[src/rtl/arb_req_pkg.sv]
// Shared types and defaults for the arbiter requester agent.
// The optional request timeout is enabled with the REQ_TIMEOUT_EN macro (see arb_requester).
package arb_req_pkg;

    localparam int unsigned ARB_AW      = 16;
    localparam int unsigned ARB_LW      = 4;
    localparam int unsigned ARB_DEPTH   = 4;
    localparam int unsigned ARB_MIN_GAP = 1;
    localparam int unsigned ARB_TIMEOUT = 255;

    typedef enum logic [1:0] {
        StIdle,
        StBusy,
        StGap
    } state_e;

    // Command as seen at the default widths.
    typedef struct packed {
        logic [ARB_AW-1:0] addr;
        logic [ARB_LW-1:0] len;
    } cmd_t;

    // Index width for a counter/pointer spanning n entries, never narrower than 1 bit.
    function automatic int unsigned idx_w(input int unsigned n);
        return (n > 1) ? $clog2(n) : 1;
    endfunction

endpackage

[src/rtl/arb_req_fifo.sv]
// Synchronous command FIFO: registered storage, extra-bit pointers for full/empty.
// Pop on empty and push on full are ignored.
module arb_req_fifo
    import arb_req_pkg::*;
#(
    parameter int unsigned W     = 20,
    parameter int unsigned DEPTH = 4
) (
    input  logic         i_clk,
    input  logic         i_rst,
    input  logic         i_push,
    input  logic [W-1:0] i_data,
    input  logic         i_pop,
    output logic [W-1:0] o_data,
    output logic         o_full,
    output logic         o_empty
);

    localparam int unsigned PW = idx_w(DEPTH);

    logic [W-1:0] r_mem [DEPTH];
    logic [PW:0]  r_wr;
    logic [PW:0]  r_rd;
    logic         w_do_push;
    logic         w_do_pop;

    assign o_empty   = (r_wr == r_rd);
    assign o_full    = (r_wr[PW] != r_rd[PW]) && (r_wr[PW-1:0] == r_rd[PW-1:0]);
    assign o_data    = r_mem[r_rd[PW-1:0]];
    assign w_do_push = i_push && !o_full;
    assign w_do_pop  = i_pop && !o_empty;

    // Pointer update; simultaneous push and pop leaves occupancy unchanged.
    always_ff @(posedge i_clk) begin
        if (i_rst) begin
            r_wr <= '0;
            r_rd <= '0;
        end else begin
            if (w_do_push) r_wr <= r_wr + 1'b1;
            if (w_do_pop)  r_rd <= r_rd + 1'b1;
        end
    end

    // Storage write; contents need no reset since the pointers gate visibility.
    always_ff @(posedge i_clk) begin
        if (w_do_push) r_mem[r_wr[PW-1:0]] <= i_data;
    end

endmodule

[src/rtl/arb_requester.sv]
// Client-side agent for a fixed-priority shared-bus arbiter: queues commands, requests the
// bus, issues one address beat per granted cycle and backs off for MIN_GAP cycles per burst.
// Optional feature: define REQ_TIMEOUT_EN to abort bursts left ungranted for TIMEOUT cycles.
module arb_requester
    import arb_req_pkg::*;
#(
    parameter int unsigned AW      = ARB_AW,
    parameter int unsigned LW      = ARB_LW,
    parameter int unsigned DEPTH   = ARB_DEPTH,
    parameter int unsigned MIN_GAP = ARB_MIN_GAP,
    parameter int unsigned TIMEOUT = ARB_TIMEOUT
) (
    input  logic          i_clk,
    input  logic          i_rst,
    input  logic          i_cmd_valid,
    output logic          o_cmd_ready,
    input  logic [AW-1:0] i_cmd_addr,
    input  logic [LW-1:0] i_cmd_len,
    output logic          o_req,
    input  logic          i_gnt,
    output logic          o_bus_valid,
    output logic [AW-1:0] o_bus_addr,
    output logic          o_bus_last,
    output logic          o_err_timeout
);

    localparam int unsigned CW       = AW + LW;
    localparam int unsigned GW       = idx_w(MIN_GAP);
    localparam int unsigned GAP_LAST = (MIN_GAP > 0) ? MIN_GAP - 1 : 0;

    typedef struct packed {
        logic [AW-1:0] addr;
        logic [LW-1:0] len;
    } cmd_s;

    state_e        r_state;
    state_e        w_state_d;
    logic [AW-1:0] r_addr;
    logic [LW-1:0] r_rem;
    logic [GW-1:0] r_gap;
    logic          r_bus_valid;
    logic [AW-1:0] r_bus_addr;
    logic          r_bus_last;

    cmd_s          w_push_cmd;
    cmd_s          w_head;
    logic [CW-1:0] w_head_bits;
    logic          w_push;
    logic          w_pop;
    logic          w_full;
    logic          w_empty;
    logic          w_fire;
    logic          w_last;
    logic          w_abort;
    logic          w_gap_done;

    // ---------------------------------------------------------------------------------------
    // Command queue
    // ---------------------------------------------------------------------------------------
    assign o_cmd_ready = !w_full;
    assign w_push      = i_cmd_valid && o_cmd_ready;
    assign w_push_cmd  = '{addr: i_cmd_addr, len: i_cmd_len};
    assign w_head      = cmd_s'(w_head_bits);

    arb_req_fifo #(
        .W     (CW),
        .DEPTH (DEPTH)
    ) u_fifo (
        .i_clk   (i_clk),
        .i_rst   (i_rst),
        .i_push  (w_push),
        .i_data  (w_push_cmd),
        .i_pop   (w_pop),
        .o_data  (w_head_bits),
        .o_full  (w_full),
        .o_empty (w_empty)
    );

    // ---------------------------------------------------------------------------------------
    // Burst control
    // ---------------------------------------------------------------------------------------
    assign o_req      = (r_state == StBusy);
    assign w_fire     = (r_state == StBusy) && i_gnt;
    assign w_last     = w_fire && (r_rem == '0);
    assign w_gap_done = (r_gap == GW'(GAP_LAST));

    // Next-state decode; the final gap cycle doubles as the pop cycle so req stays low for
    // exactly MIN_GAP cycles between queued bursts.
    always_comb begin
        w_state_d = r_state;
        w_pop     = 1'b0;
        unique case (r_state)
            StIdle: begin
                if (!w_empty) begin
                    w_pop     = 1'b1;
                    w_state_d = StBusy;
                end
            end
            StBusy: begin
                if (w_last || w_abort) begin
                    w_state_d = (MIN_GAP == 0) ? StIdle : StGap;
                end
            end
            StGap: begin
                if (w_gap_done) begin
                    if (!w_empty) begin
                        w_pop     = 1'b1;
                        w_state_d = StBusy;
                    end else begin
                        w_state_d = StIdle;
                    end
                end
            end
            default: w_state_d = StIdle;
        endcase
    end

    // State register.
    always_ff @(posedge i_clk) begin
        if (i_rst) r_state <= StIdle;
        else       r_state <= w_state_d;
    end

    // Work registers: load on pop, advance on every granted beat, hold otherwise.
    always_ff @(posedge i_clk) begin
        if (i_rst) begin
            r_addr <= '0;
            r_rem  <= '0;
        end else if (w_pop) begin
            r_addr <= w_head.addr;
            r_rem  <= w_head.len;
        end else if (w_fire) begin
            r_addr <= r_addr + 1'b1;
            r_rem  <= r_rem - 1'b1;
        end
    end

    // Gap counter runs only while in the gap state.
    always_ff @(posedge i_clk) begin
        if (i_rst) begin
            r_gap <= '0;
        end else if ((r_state == StGap) && !w_gap_done) begin
            r_gap <= r_gap + 1'b1;
        end else begin
            r_gap <= '0;
        end
    end

    // Beat output registers; address holds between beats, valid/last pulse per beat.
    always_ff @(posedge i_clk) begin
        if (i_rst) begin
            r_bus_valid <= 1'b0;
            r_bus_addr  <= '0;
            r_bus_last  <= 1'b0;
        end else begin
            r_bus_valid <= w_fire;
            r_bus_last  <= w_last;
            if (w_fire) r_bus_addr <= r_addr;
        end
    end

    assign o_bus_valid = r_bus_valid;
    assign o_bus_addr  = r_bus_addr;
    assign o_bus_last  = r_bus_last;

    // ---------------------------------------------------------------------------------------
    // Request timeout
    // ---------------------------------------------------------------------------------------
`ifdef REQ_TIMEOUT_EN
    localparam int unsigned TW = $clog2(TIMEOUT + 1);

    logic [TW-1:0] r_wait;
    logic          r_err;

    assign w_abort       = (r_state == StBusy) && !i_gnt && (r_wait == TW'(TIMEOUT - 1));
    assign o_err_timeout = r_err;

    // Count consecutive ungranted busy cycles; any grant or state exit restarts the count.
    always_ff @(posedge i_clk) begin
        if (i_rst || (r_state != StBusy) || i_gnt || w_abort) begin
            r_wait <= '0;
        end else begin
            r_wait <= r_wait + 1'b1;
        end
    end

    // Sticky abort flag.
    always_ff @(posedge i_clk) begin
        if (i_rst)        r_err <= 1'b0;
        else if (w_abort) r_err <= 1'b1;
    end
`else
    logic w_unused_timeout;

    assign w_abort          = 1'b0;
    assign o_err_timeout    = 1'b0;
    assign w_unused_timeout = ^TIMEOUT;
`endif

endmodule

[config.mk]
export PLATFORM = ihp-sg13g2
export DESIGN_NAME = arb_requester
export DESIGN_NICKNAME = d
export VERILOG_FILES = /design/src/rtl/arb_req_pkg.sv /design/src/rtl/arb_req_fifo.sv /design/src/rtl/arb_requester.sv
export SDC_FILE = /design/constraint.sdc
export NUM_CORES = 1
export LEC_CHECK = 0
export BUFFER_PORTS_ARGS = -buffer_cell sg13g2_buf_2
export CAP_MARGIN = 15
export CORE_MARGIN = 20
export CORE_UTILIZATION = 59
export CTS_BUF_LIST = sg13g2_buf_16
export DETAILED_ROUTE_END_ITERATION = 12
export PLACE_DENSITY = 0.82
export SLEW_MARGIN = 20
export SYNTH_ARGS = -nofsm -noshare
export SYNTH_HDL_FRONTEND = slang
export SYNTH_SLANG_ARGS = --single-unit
[constraint.sdc]
create_clock -name i_clk -period 1.38 [get_ports i_clk]
set_input_delay 0.276 -clock i_clk [delete_from_list [all_inputs] [get_ports i_clk]]
set_output_delay 0.276 -clock i_clk [all_outputs]
set_load 0.02 [all_outputs]
## Word level (Yosys, flattened, before mapping)

Memories as Yosys holds them, arrays and structs flattened. A register that Yosys moved wholly into a read port is not among the register bits.
Index checks and enable logic that the tools add are counted.

| operators by class | value |
|---|---|
| bitwise operators | 1 |
| muxes and demuxes | 16 |
| eq/ne operators | 8 |
| reduce and logical (&&, ||, !) cells | 14 |
| add/sub/neg operators | 5 |

Operators by type and width:

| cell | number |
|---|---|
| $mux 16 | 2 |
| $add 16x1->16 const B | 1 |
| $mux 2 | 5 |
| $mux 4 | 2 |
| $logic_and 1x1->1 | 7 |
| $add 3x1->3 const B | 2 |
| $pmux 2 s3 | 1 |
| $mux 1 | 5 |
| $logic_not 4->1 | 1 |
| $ne 2x2->1 const B | 2 |
| $sub 4x1->4 const B | 1 |
| $eq 3x3->1 | 1 |
| $reduce_and 3->1 | 1 |
| $eq 2x1->1 const B | 1 |
| $eq 2x2->1 | 1 |
| $eq 2x2->1 const B | 1 |
| $logic_not 1->1 | 2 |
| $logic_not 2->1 | 1 |
| $ne 2x1->1 const B | 1 |
| $pmux 1 s2 | 1 |
| $reduce_bool 2->1 | 1 |
| $reduce_or 2->1 | 1 |
| $add 1x1->1 const B | 1 |
| $ne 1x1->1 | 1 |
| $not 1->1 | 1 |

| word-level totals | value |
|---|---|
| memories | 1 |
| word-level logic and storage cells | 54 |
| output and inout bits | 21 |
| memory bits (writable) | 80 |
| flip-flop bits (word level) | 47 |

Memories:

| memory | words | bits a word | rd ports | clocked after memory_dff | write ports | line | text |
|---|---|---|---|---|---|---|---|
| u_fifo.r_mem | 4 | 20 | 1 | 1 | 1 | arb_req_fifo.sv:21 | `logic [W-1:0] r_mem [DEPTH];` |

## Depth between registers and ports, before layout

Gate-level depths: netlist of run 1.

| depth | value |
|---|---|
| word-level depth | 7 |
| mapped depth | 8 |
| gate-level depth less buffers | 5 |

## Cells and area by module

Synthesis of run 1 repeated with hierarchy kept, for this count alone.

| unflattened totals | value |
|---|---|
| cell total of the unflattened synthesis | 469 |
| area total of the unflattened synthesis | 11089.4 um^2 |

By module, submodules not included:

| module | seq. area each (um^2) | times used | cells each | area an instance (um^2) |
|---|---|---|---|---|
| arb_req_fifo | 4311.0 | 1 | 237 | 7165.1 |
| arb_requester | 2008.5 | 1 | 232 | 3924.3 |

## Least setup slack after synthesis of run 1

OpenSTA, ideal clock, no wires.

| timing path | value |
|---|---|
| path kind | reg-to-reg |
| start point | register u_fifo.r_wr[2] |
| end point | memory u_fifo.r_mem[3][0] |
| stages on the path, launching flop included | 8 |
| path buffers | 3 |
| period minus slack after synthesis | 1.227 ns |
| setup time | 0.122 ns |
| arrival time | 1.105 ns |
| slack | 0.153 ns |
| cells stage by stage | dfrbpq_1 -> xnor2_1 -> nand3b_1 -> buf_1 -> and4_1 -> buf_1 -> buf_2 -> mux2_1 |

| between the ends | value |
|---|---|
| longest elaborated chain between the ends | 7 |

Ends and longest elaborated chain:

| item | line | text |
|---|---|---|
| start: declaration | arb_req_fifo.sv:22 | `logic [PW:0] r_wr;` |
| start signal: assignment | arb_req_fifo.sv:39 | `if (w_do_push) r_wr <= r_wr + 1'b1;` |
| $ne 1x1->1 (*) | arb_req_fifo.sv:28 | `assign o_full = (r_wr[PW] != r_rd[PW]) && (r_wr[PW-1:0] == r_rd[PW-1:0]);` |
| $logic_and 1x1->1 (*) | arb_req_fifo.sv:28 |  |
| $logic_not 1->1 (*) | arb_requester.sv:60 | `assign o_cmd_ready = !w_full;` |
| via o_cmd_ready | arb_requester.sv:16 | `output logic o_cmd_ready,` |
| $logic_and 1x1->1 | arb_requester.sv:61 | `assign w_push = i_cmd_valid && o_cmd_ready;` |
| $logic_and 1x1->1 (*) | arb_req_fifo.sv:30 | `assign w_do_push = i_push && !o_full;` |
| $mux 1 (*) | arb_req_fifo.sv:46 | `if (w_do_push) r_mem[r_wr[PW-1:0]] <= i_data;` |
| $mux 1 (not written as such) (*) | arb_req_fifo.sv:46 |  |
| end: declaration | arb_req_fifo.sv:21 |  |

The timed path passes the listed nets; every way through them passes the cells marked *.

## Final worst setup path of run 1

| timing path | value |
|---|---|
| start point | register u_fifo.r_wr[0] |
| end point | memory u_fifo.r_mem[1][0] |

| between the ends | value |
|---|---|
| longest elaborated chain between the ends | 7 |

Ends and longest elaborated chain:

| item | line |
|---|---|
| $eq 2x2->1 | arb_req_fifo.sv:28 |
| $logic_and 1x1->1 | arb_req_fifo.sv:28 |
| $logic_not 1->1 | arb_req_fifo.sv:30, arb_requester.sv:60 |
| $logic_and 1x1->1 | arb_requester.sv:61 |
| $logic_and 1x1->1 | arb_req_fifo.sv:30 |
| $mux 1 | arb_req_fifo.sv:46 |
| $mux 1 (not written as such) | arb_req_fifo.sv:46 |

Parallel ways exist; a longest one is shown, timed or not.

==> impl_metrics.env, run 1 <==
export IMPL_synth_area_um2=10600
export IMPL_ys_flop_type="dfrbpq_1"
export IMPL_ant_nets=0
export IMPL_drv_cap=0
export IMPL_setup_viol=0
export IMPL_first_iter_violations=162
export IMPL_final_min_clock_period_ps=1340
export IMPL_clk_pin_slew_ps=20
export IMPL_powerDensity_nw_per_um2=1150
export IMPL_setup_ws_ps=44.3
export IMPL_reg2reg_slack_ps=40
export IMPL_gr_usage_all_layers=0.0820
export IMPL_nNetsFinal=725
export IMPL_cts_tree="built"
export IMPL_status="complete, but fails checks"
export IMPL_dieHeight_um=174
export IMPL_avgRoutedWirePerCell_um=26.7
export IMPL_grt_max_degree=17
export IMPL_min_path_type="primary input to flip-flop"
export IMPL_grt_pass1_wl_um=28700
export IMPL_die_x_um=174
export IMPL_critPathLaunch="u_fifo.r_wr[0]"
export IMPL_endpoint_kind="flip-flop"
export IMPL_drv_slew=0
export IMPL_synth_area_per_cell_um2=23.3
export IMPL_num_fill_cells=515
export IMPL_start_util=0.617
export IMPL_synth_seq_cells=129
export IMPL_syn2layout_area_growth_pct=35.3
export IMPL_reg2reg_depth=8
export IMPL_cts_sinks=129
export IMPL_core_um2=17200
export IMPL_wl_um=18700
export IMPL_synthTopCellsByCount="129 x dfrbpq_1, 80 x mux2_1, 39 x nand2_1, 30 x nor2_1, 29 x a21oi_1"
export IMPL_synth_simple_area_share=0.0968
export IMPL_globalplace_congestion=0.482
export IMPL_die_area_um2=30300
export IMPL_worstReg2RegStart="u_fifo.r_wr[0]"
export IMPL_fin_crit_sh=0.968
export IMPL_cts_made_buffers=49
export IMPL_clock_path_buffers=3
export IMPL_ys_types=30
export IMPL_endpoint="u_fifo.r_mem[1][0]"
export IMPL_synth_comb_area_leader="multiplexers"
export IMPL_synth_top_area_frac=0.595
export IMPL_critPathRequiredTime_ps=1540
export IMPL_clock_skew_ps=5.06
export IMPL_tap_cells=0
export IMPL_dpl_worst_slack_ps=23.1
export IMPL_synth_xor_area_frac=0.0301
export IMPL_synth_area_top_cells="dfrbpq_1 60%, mux2_1 14%, mux4_1 7.2%"
export IMPL_h_tree_depth=5
export IMPL_synth_seq_area_share=0.595
export IMPL_hold_viol=0
export IMPL_fanout_violations=1
export IMPL_muxShareOfSynthArea=0.209
export IMPL_synth_top_cell_by_area="dfrbpq_1"
export IMPL_tns_ps=0
export IMPL_clock_root_buffer="buf_16"
export IMPL_tightest_slew_ps=303
export IMPL_routed_via_density=5.82
export IMPL_io_buffer_count=43
export IMPL_slew_headroom=0.879
export IMPL_r2r_end="u_fifo.r_mem[1][0]"
export IMPL_cp_arrival_ps=1490
export IMPL_finalCoreUtilization=0.834
export IMPL_drc=0
export IMPL_antenna_found_initial=0
export IMPL_antennaDiodeCount=0
export IMPL_p_leak_uw=0.323
export IMPL_grt_pass1_vias=4303
export IMPL_top_layer="Metal4"
export IMPL_violations="max-fanout violations"
export IMPL_yosys_warnings=1
export IMPL_cp_max_fo=5
export IMPL_dr_wl_metal4_um=634
export IMPL_dr_total_vias=4071
export IMPL_cts_hold_buf=0
export IMPL_rows=34
export IMPL_firstDrtPassIters=4
export IMPL_syn_inst=456
export IMPL_hpwl_um=12600
export IMPL_ir_worst_vdd_v=0.0181
export IMPL_metal3WireLength_um=7710
export IMPL_criticalPathCategory="flip-flop to flip-flop"
export IMPL_wl_metal2_um=10300
export IMPL_clk_latency_ps=280
export IMPL_grt_overflow_total=0
export IMPL_fmax_mhz=749
export IMPL_synth_compound_area_frac=0.0376
export IMPL_yosysMostFrequentCell="dfrbpq_1"
export IMPL_worstSetupStartpointType="flip-flop"
export IMPL_drive_above_1_share=0.169
export IMPL_io_pin_count=45
-- placed cells by master, fill, tap and decap left out, types with 2 or more instances in the layout --
master    instances
and2_1            5
nand2b_1          2
nor2_1           30
xor2_1            8
buf_1            34
nor3_1           16
dfrbpq_1        129
nand3b_1          5
xnor2_1          14
buf_16           49
inv_1             7
buf_4             3
tielo             2
nand4_1           6
buf_2            62
nor4_1            3
a21oi_1          29
nor2b_1           3
a22oi_1           2
mux2_1           80
nand2_1          39
nor4_2            2
o21ai_1           8
nand3_1           7
tiehi           129
mux4_1           20
-- power by group --
group          total, uW  internal (uW)  switching [uW]
Clock               6780           5130            1650
Sequential          7230           6700             529
Combinational       2440           1320            1120
-- area by class of cell --
cell class	count	area [um2]	share of cell area
Multi-Input combinational cell	285	3980	0.277
Clock buffer	49	2220	0.155
Inverter	6	32.7	0.00227
Tie cell	131	951	0.0662
Clock inverter	1	5.44	0.000379
Sequential cell	129	6320	0.440
Timing Repair Buffer	99	853	0.0594
-- metrics by stage --
stage / instances / hold WS, ps / power [uW] / instance area [um2]
2_1_floorplan: 585 / 284 / 8890 / 11500
3_3_place_gp: 645 / 285 / 9480 / 12100
3_5_place_dp: 645 / 288 / 9580 / 12100
4_1_cts: 698 / 157 / 16500 / 14300
5_1_grt: 700 / 164 / 17000 / 14400
6_report: 700 / 171 / 16400 / 14400
-- worst min-delay path by stage --
stage	from	endpoint	slack, ps	depth (start not counted)
floorplan	r_rem[3]	r_rem[3]	280	2
global placement	o_bus_addr[11]	o_bus_addr[11]	280	2
detailed placement	o_bus_addr[13]	o_bus_addr[13]	290	2
CTS	i_rst	o_bus_addr[11]	160	2
global route	i_rst	o_bus_addr[13]	160	2
finish	i_rst	o_bus_addr[11]	170	2
-- worst max-delay path, stage by stage (launching register included) --
cell	delay (ps)
dfrbpq_1	230
xnor2_1	140
nand3b_1	110
buf_4	110
nand3_1	70
nand2b_1	110
buf_1	130
buf_2	140
mux2_1	180
-- layer usage --
metal,up-vias,global-route usage
Metal4,0,0.00148
Metal3,99,0.124
Metal2,1876,0.214
Metal5,-,0
Metal1,2096,-
-- logic make-up (layout without fill, tap and decap cells) --
| kind of cell | Yosys count | after routing |
|---|---|---|
| buf+inv | 40 | 155 |
| xor+xnor | 22 | 22 |
| simple gates | 121 | 121 |
| flops | 129 | 129 |
| compound gates | 42 | 42 |
| mux | 100 | 100 |
| other cells | 2 | 131 |
-- flip-flops by register name (all words and copies together) (netlist names), named ones only --
name          flops
o_bus_last        1
u_fifo.r_wr       3
r_rem             4
r_addr           16
r_gap             1
r_state           2
u_fifo.r_rd       3
o_bus_addr       16
u_fifo.r_mem     80
o_bus_valid       1
-- what timing repair did --
item	4_1_cts	5_1_grt
endpoints found under the setup margin	31	36
setup buffers	3	2
gates resized for setup	0	7
pin swaps	1	1
(Power assumes the default switching activity.)
==> run 2, diff against run 1 <==
--- a/config.mk
+++ b/config.mk
@@ -8,10 +8,10 @@
 export BUFFER_PORTS_ARGS = -buffer_cell sg13g2_buf_2
 export CAP_MARGIN = 15
 export CORE_MARGIN = 20
-export CORE_UTILIZATION = 59
+export CORE_UTILIZATION = 53
 export CTS_BUF_LIST = sg13g2_buf_16
 export DETAILED_ROUTE_END_ITERATION = 12
-export PLACE_DENSITY = 0.82
+export PLACE_DENSITY = 0.77
 export SLEW_MARGIN = 20
 export SYNTH_ARGS = -nofsm -noshare
 export SYNTH_HDL_FRONTEND = slang
==> constraint.sdc (replaced) <==
create_clock -name i_clk -period 1.2 [get_ports i_clk]
set_input_delay 0.24 -clock i_clk [delete_from_list [all_inputs] [get_ports i_clk]]
set_output_delay 0.24 -clock i_clk [all_outputs]
set_load 0.02 [all_outputs]
==> impl_metrics.env, run 2 (synthesized netlist as in run 1, its figures left out) <==
export IMPL_cts_made_buffers=49
export IMPL_final_common_cell="tiehi"
export IMPL_nNetsFinal=767
export IMPL_p_total_uw=19600
export IMPL_cpPeakStageDelay_ps=240
export IMPL_ant_nets=0
export IMPL_syn2layout_area_growth_pct=42.2
export IMPL_slew_headroom=0.889
export IMPL_cp_max_fo=7
export IMPL_grt_pass1_wl_um=32000
export IMPL_start_util=0.553
export IMPL_fin_crit_sh=1.06
export IMPL_dieHeight_um=182
export IMPL_p_leak_uw=0.419
export IMPL_ir_worst_vdd_v=0.0265
export IMPL_criticalPathCategory="flip-flop to flip-flop"
export IMPL_worstHoldPathCells=2
export IMPL_hpwl_um=13000
export IMPL_cp_top_family="simple AND/OR/NAND/NOR gates"
export IMPL_critPathRequiredTime_ps=1360
export IMPL_cp_slowest_cell="and4_2"
export IMPL_rows=36
export IMPL_antenna_found_initial=0
export IMPL_grt_pass1_vias=4481
export IMPL_clock_skew_ps=11.4
export IMPL_tightest_slew_ps=277
export IMPL_final_min_clock_period_ps=1270
export IMPL_drv_slew=0
export IMPL_grt_overflow_total=0
export IMPL_fanout_violations=1
export IMPL_first_iter_violations=231
export IMPL_clock_root_buffer="buf_16"
export IMPL_hold_ws_ps=171
export IMPL_core_um2=19200
export IMPL_powerDensity_nw_per_um2=1300
export IMPL_status="complete, but fails checks"
export IMPL_fmax_mhz=785
export IMPL_worstSetupStartpointType="flip-flop"
export IMPL_gr_usage_all_layers=0.0850
export IMPL_crit_buf_inv=3
export IMPL_final_cells=742
export IMPL_setup_viol=61
export IMPL_avgRoutedWirePerCell_um=30.1
export IMPL_cp_arrival_ps=1430
export IMPL_h_tree_depth=5
export IMPL_largest_reg_flops=80
export IMPL_io_pin_count=45
export IMPL_antennaDiodeCount=0
export IMPL_wl_um=22400
export IMPL_final_cell_mix="129 x tiehi, 121 x dfrbpq_1, 80 x mux2_1"
export IMPL_setup_ws_ps=-74.0
export IMPL_reg2reg_depth=7
export IMPL_cts_sinks=129
export IMPL_dp_cells=662
export IMPL_rsz0062_at_grt="true"
export IMPL_routed_via_density=5.98
export IMPL_drive_above_1_share=0.198
export IMPL_num_fill_cells=620
export IMPL_hold_viol=0
export IMPL_clk_pin_slew_ps=20
export IMPL_drv_cap=0
export IMPL_firstDrtPassIters=4
export IMPL_cts_tree="built"
export IMPL_dpl_worst_slack_ps=-215
export IMPL_min_path_type="primary input to flip-flop"
export IMPL_drc=0
export IMPL_endpoint_kind="flip-flop"
export IMPL_grt_max_degree=17
export IMPL_crit_cells=7
export IMPL_die_x_um=182
export IMPL_violations="max-fanout violations, negative setup slack"
export IMPL_die_area_um2=32900
export IMPL_crit_chain="xnor2_1, nand3b_1, buf_2, and4_2, buf_8, buf_1, mux2_1"
export IMPL_globalplace_congestion=0.481
export IMPL_clk_latency_ps=290
export IMPL_tap_cells=0
export IMPL_clock_path_buffers=3
export IMPL_dr_total_vias=4437
export IMPL_io_buffer_count=43
export IMPL_cts_hold_buf=0
## run 2: cell count changes in the layout (fill, tap and decap cells not counted), moves of 2 or more
| cell | change |
|---|---|
| buf_1 | +30 |
| buf_16 | +3 |
| buf_2 | -7 |
| buf_8 | +17 |
| dfrbpq_1 | -8 |
| dfrbpq_2 | +8 |
| nor2_1 | -2 |
| nor2_2 | +2 |
| nor3_1 | -2 |
| nor3_2 | +2 |
## run 2: per-layer routing
metal | wire length (um) | vias up | part of all wire | track usage
Metal1 | - | 2185 | - | -
Metal3 | 8940 | 155 | 0.40 | 0.121
Metal2 | 12200 | 2095 | 0.55 | 0.230
Metal4 | 1230 | 2 | 0.055 | 0.00149
Metal5 | 6 | - | 0.00027 | 0
## run 2: worst register-to-register path, stage by stage (launching register included)
cell and delay, ps:
dfrbpq_2 180, xnor2_1 120, nand3b_1 130, buf_2 100
and4_2 240, buf_8 110, buf_1 100, mux2_1 170
## run 2: where the power goes
group	switching, uW	internal (uW)
combinational	1550	1830
clock	1990	5900
sequential	585	7710
## run 2: path summary, 6_finish.rpt
| kind | end | from | slack, ps |
|---|---|---|---|
| setup / recovery | u_fifo.r_mem[3][18] | u_fifo.r_rd[2] | -70 |
| hold / removal | u_fifo.r_mem[1][12] | i_cmd_addr[8] | 170 |
| setup reg to reg | u_fifo.r_mem[3][18] | u_fifo.r_rd[2] | -70 |
| hold reg to reg | o_bus_addr[9] | o_bus_addr[9] | 300 |
## run 2: final cells by class
cell class	instances	area [um2]	share of cell area
clock buffer	49	2220	0.147
clock inverter	1	5.44	0.000361
inverter	6	32.7	0.00216
multi-input combinational	285	4020	0.266
sequential	129	6330	0.420
tie	131	951	0.0630
timing repair buffer	141	1530	0.101
## run 2: what timing repair did
| item | CTS | global route |
|---|---|---|
| pin swaps | 5 | 11 |
| cloned | 0 | 0 |
| setup buffers | 11 | 21 |
| gates resized for setup | 17 | 38 |
| setup endpoints to repair | 68 | 111 |
## run 2: stage by stage
stage / area (um2) / utilization / setup TNS, ps
after floorplan: 11600 / - / 0
after global placement: 12300 / 0.639 / -23.2
after detailed placement: 12300 / 0.640 / -2800
after CTS: 14700 / 0.764 / -20.4
after global routing: 15100 / 0.786 / -4090
final: 15100 / 0.786 / -1610
==> run 3, diff against run 2 <==
--- a/config.mk
+++ b/config.mk
@@ -11,7 +11,9 @@
 export CORE_UTILIZATION = 53
 export CTS_BUF_LIST = sg13g2_buf_16
 export DETAILED_ROUTE_END_ITERATION = 12
+export GPL_TIMING_DRIVEN = 0
 export PLACE_DENSITY = 0.77
+export SETUP_SLACK_MARGIN = 0.3
 export SLEW_MARGIN = 20
 export SYNTH_ARGS = -nofsm -noshare
 export SYNTH_HDL_FRONTEND = slang
==> impl_metrics.env, run 3 (synthesized netlist as in run 1, its figures left out) <==
export IMPL_drive_above_1_share=0.383
export IMPL_powerDensity_nw_per_um2=1280
export IMPL_top_layer="Metal5"
export IMPL_min_to="u_fifo.r_mem[1][2]"
export IMPL_antenna_found_initial=0
export IMPL_io_buffer_count=42
export IMPL_p_leak_uw=0.349
export IMPL_drc=0
export IMPL_hpwl_um=13700
export IMPL_status="complete, but fails checks"
export IMPL_wl_um=32300
export IMPL_globalplace_congestion=0.494
export IMPL_clock_skew_ps=22.5
export IMPL_metal3WireLength_um=12100
export IMPL_worstHoldPathCells=2
export IMPL_cp_arrival_ps=1630
export IMPL_fmax_mhz=675
export IMPL_grt_overflow_total=0
export IMPL_dpl_worst_slack_ps=-487
export IMPL_rows=36
export IMPL_syn2layout_area_growth_pct=65.4
export IMPL_gr_usage_all_layers=0.107
export IMPL_critPathLaunch="u_fifo.r_rd[2]"
export IMPL_setup_ws_ps=-281
export IMPL_grt_max_degree=17
export IMPL_dr_total_vias=5275
export IMPL_routed_via_density=6.63
export IMPL_antennaDiodeCount=0
export IMPL_cts_sinks=129
export IMPL_firstDrtPassIters=5
export IMPL_fanout_violations=1
export IMPL_dr_wl_metal4_um=3540
export IMPL_rsz0062_at_grt="true"
export IMPL_endpoint_kind="flip-flop"
export IMPL_worstSetupStartpointType="flip-flop"
export IMPL_fin_crit_sh=1.23
export IMPL_die_x_um=182
export IMPL_hp_start="i_cmd_len[2]"
export IMPL_grt_pass1_vias=4869
export IMPL_hold_ws_ps=168
export IMPL_nNetsFinal=817
export IMPL_drv_slew=0
export IMPL_finalCoreUtilization=0.914
export IMPL_final_cell_mix="129 x tiehi, 113 x dfrbpq_1, 85 x buf_16"
export IMPL_criticalPathCategory="flip-flop to flip-flop"
export IMPL_die_area_um2=32900
export IMPL_r2r_end="u_fifo.r_mem[2][14]"
export IMPL_core_um2=19200
export IMPL_ant_nets=0
export IMPL_h_tree_depth=5
export IMPL_clock_path_buffers=3
export IMPL_reg2reg_depth=10
export IMPL_avgRoutedWirePerCell_um=40.6
export IMPL_cts_tree="built"
export IMPL_dieHeight_um=182
export IMPL_tap_cells=0
export IMPL_final_min_clock_period_ps=1480
export IMPL_reg2reg_slack_ps=-280
export IMPL_clk_latency_ps=300
export IMPL_tightest_slew_ps=287
export IMPL_grt_pass1_wl_um=38900
export IMPL_hold_viol=0
export IMPL_setup_viol=122
export IMPL_slew_headroom=0.885
export IMPL_min_path_type="primary input to flip-flop"
export IMPL_critPathRequiredTime_ps=1350
export IMPL_largest_reg_flops=80
export IMPL_clk_pin_slew_ps=20
export IMPL_start_util=0.553
export IMPL_wl_metal2_um=16600
export IMPL_drv_cap=0
export IMPL_violations="max-fanout violations, negative setup slack"
export IMPL_ir_worst_vdd_v=0.0119
export IMPL_final_common_cell="tiehi"
export IMPL_worstReg2RegStart="u_fifo.r_rd[2]"
export IMPL_io_pin_count=45
export IMPL_cp_max_fo=8
export IMPL_first_iter_violations=416
export IMPL_clock_root_buffer="buf_16"
export IMPL_p_total_uw=22400
export IMPL_cts_made_buffers=49
[run 3: cell count changes in the layout (fill, tap and decap cells not counted), moves of 11 or more]
cell | before | now
buf_16 | 52 | 85
a21oi_1 | 28 | 6
a21oi_2 | 2 | 24
buf_8 | 17 | 39
nand2_1 | 38 | 16
nand2_2 | 1 | 23
nor2_1 | 28 | 7
nor2_2 | 2 | 23
buf_1 | 64 | 45
nor3_1 | 14 | 1
nor3_2 | 2 | 15
buf_2 | 55 | 66
[run 3: repair_timing]
action,CTS,global route
hold buffers,0,0
gates resized for setup,197,61
endpoints found under the hold margin,0,0
setup buffers,60,31
pin swaps,65,33
setup endpoints to repair,129,131
[run 3: per-stage QoR]
| step | area (um2) | TNS, ps | instances |
|---|---|---|---|
| 2_1_floorplan | 12000 | 0 | 585 |
| 4_1_cts | 16900 | -13.4 | 765 |
| 3_3_place_gp | 12400 | -1320 | 627 |
| 3_5_place_dp | 12500 | -25280 | 651 |
| 5_1_grt | 17600 | -31980 | 796 |
| 6_report | 17600 | -21600 | 796 |
[run 3: worst max path at each step]
stage	end	slack, ps	depth (start not counted)
detailed placement	o_bus_addr[10]	-490	10
global placement	r_addr[13]	-210	6
global route	u_fifo.r_mem[2][14]	-400	10
floorplan	r_addr[13]	70	6
finish	u_fifo.r_mem[2][14]	-280	10
CTS	u_fifo.r_mem[1][8]	-6	8
[run 3: layer usage]
| layer | track usage | vias up |
|---|---|---|
| Metal5 | 0 | - |
| Metal4 | 0.00990 | 7 |
| Metal3 | 0.144 | 387 |
| Metal2 | 0.291 | 2601 |
| Metal1 | - | 2280 |
[run 3: cell type report]
type | instances | area, um2
flip-flops and latches | 129 | 6350
multi-input cells | 285 | 4420
repair buffers | 157 | 2700
clock buffers | 49 | 2220
fillers | 355 | 1650
tie cells | 131 | 951
plain buffers | 34 | 849
inverters | 6 | 32.7
clock inverters | 5 | 27.2
[run 3: power breakdown]
group,internal [uW],switching (uW)
combinational,3450,2470
clock,5920,2120
sequential,7740,714
[run 3: critical path: stages, from the launching register on]
cell and delay [ps]:
dfrbpq_2 190, xnor2_1 120, nand3b_1 120, buf_2 120, buf_2 90, nand3b_1 110
or2_1 170, buf_8 100, buf_16 80, buf_16 80, mux2_1 150
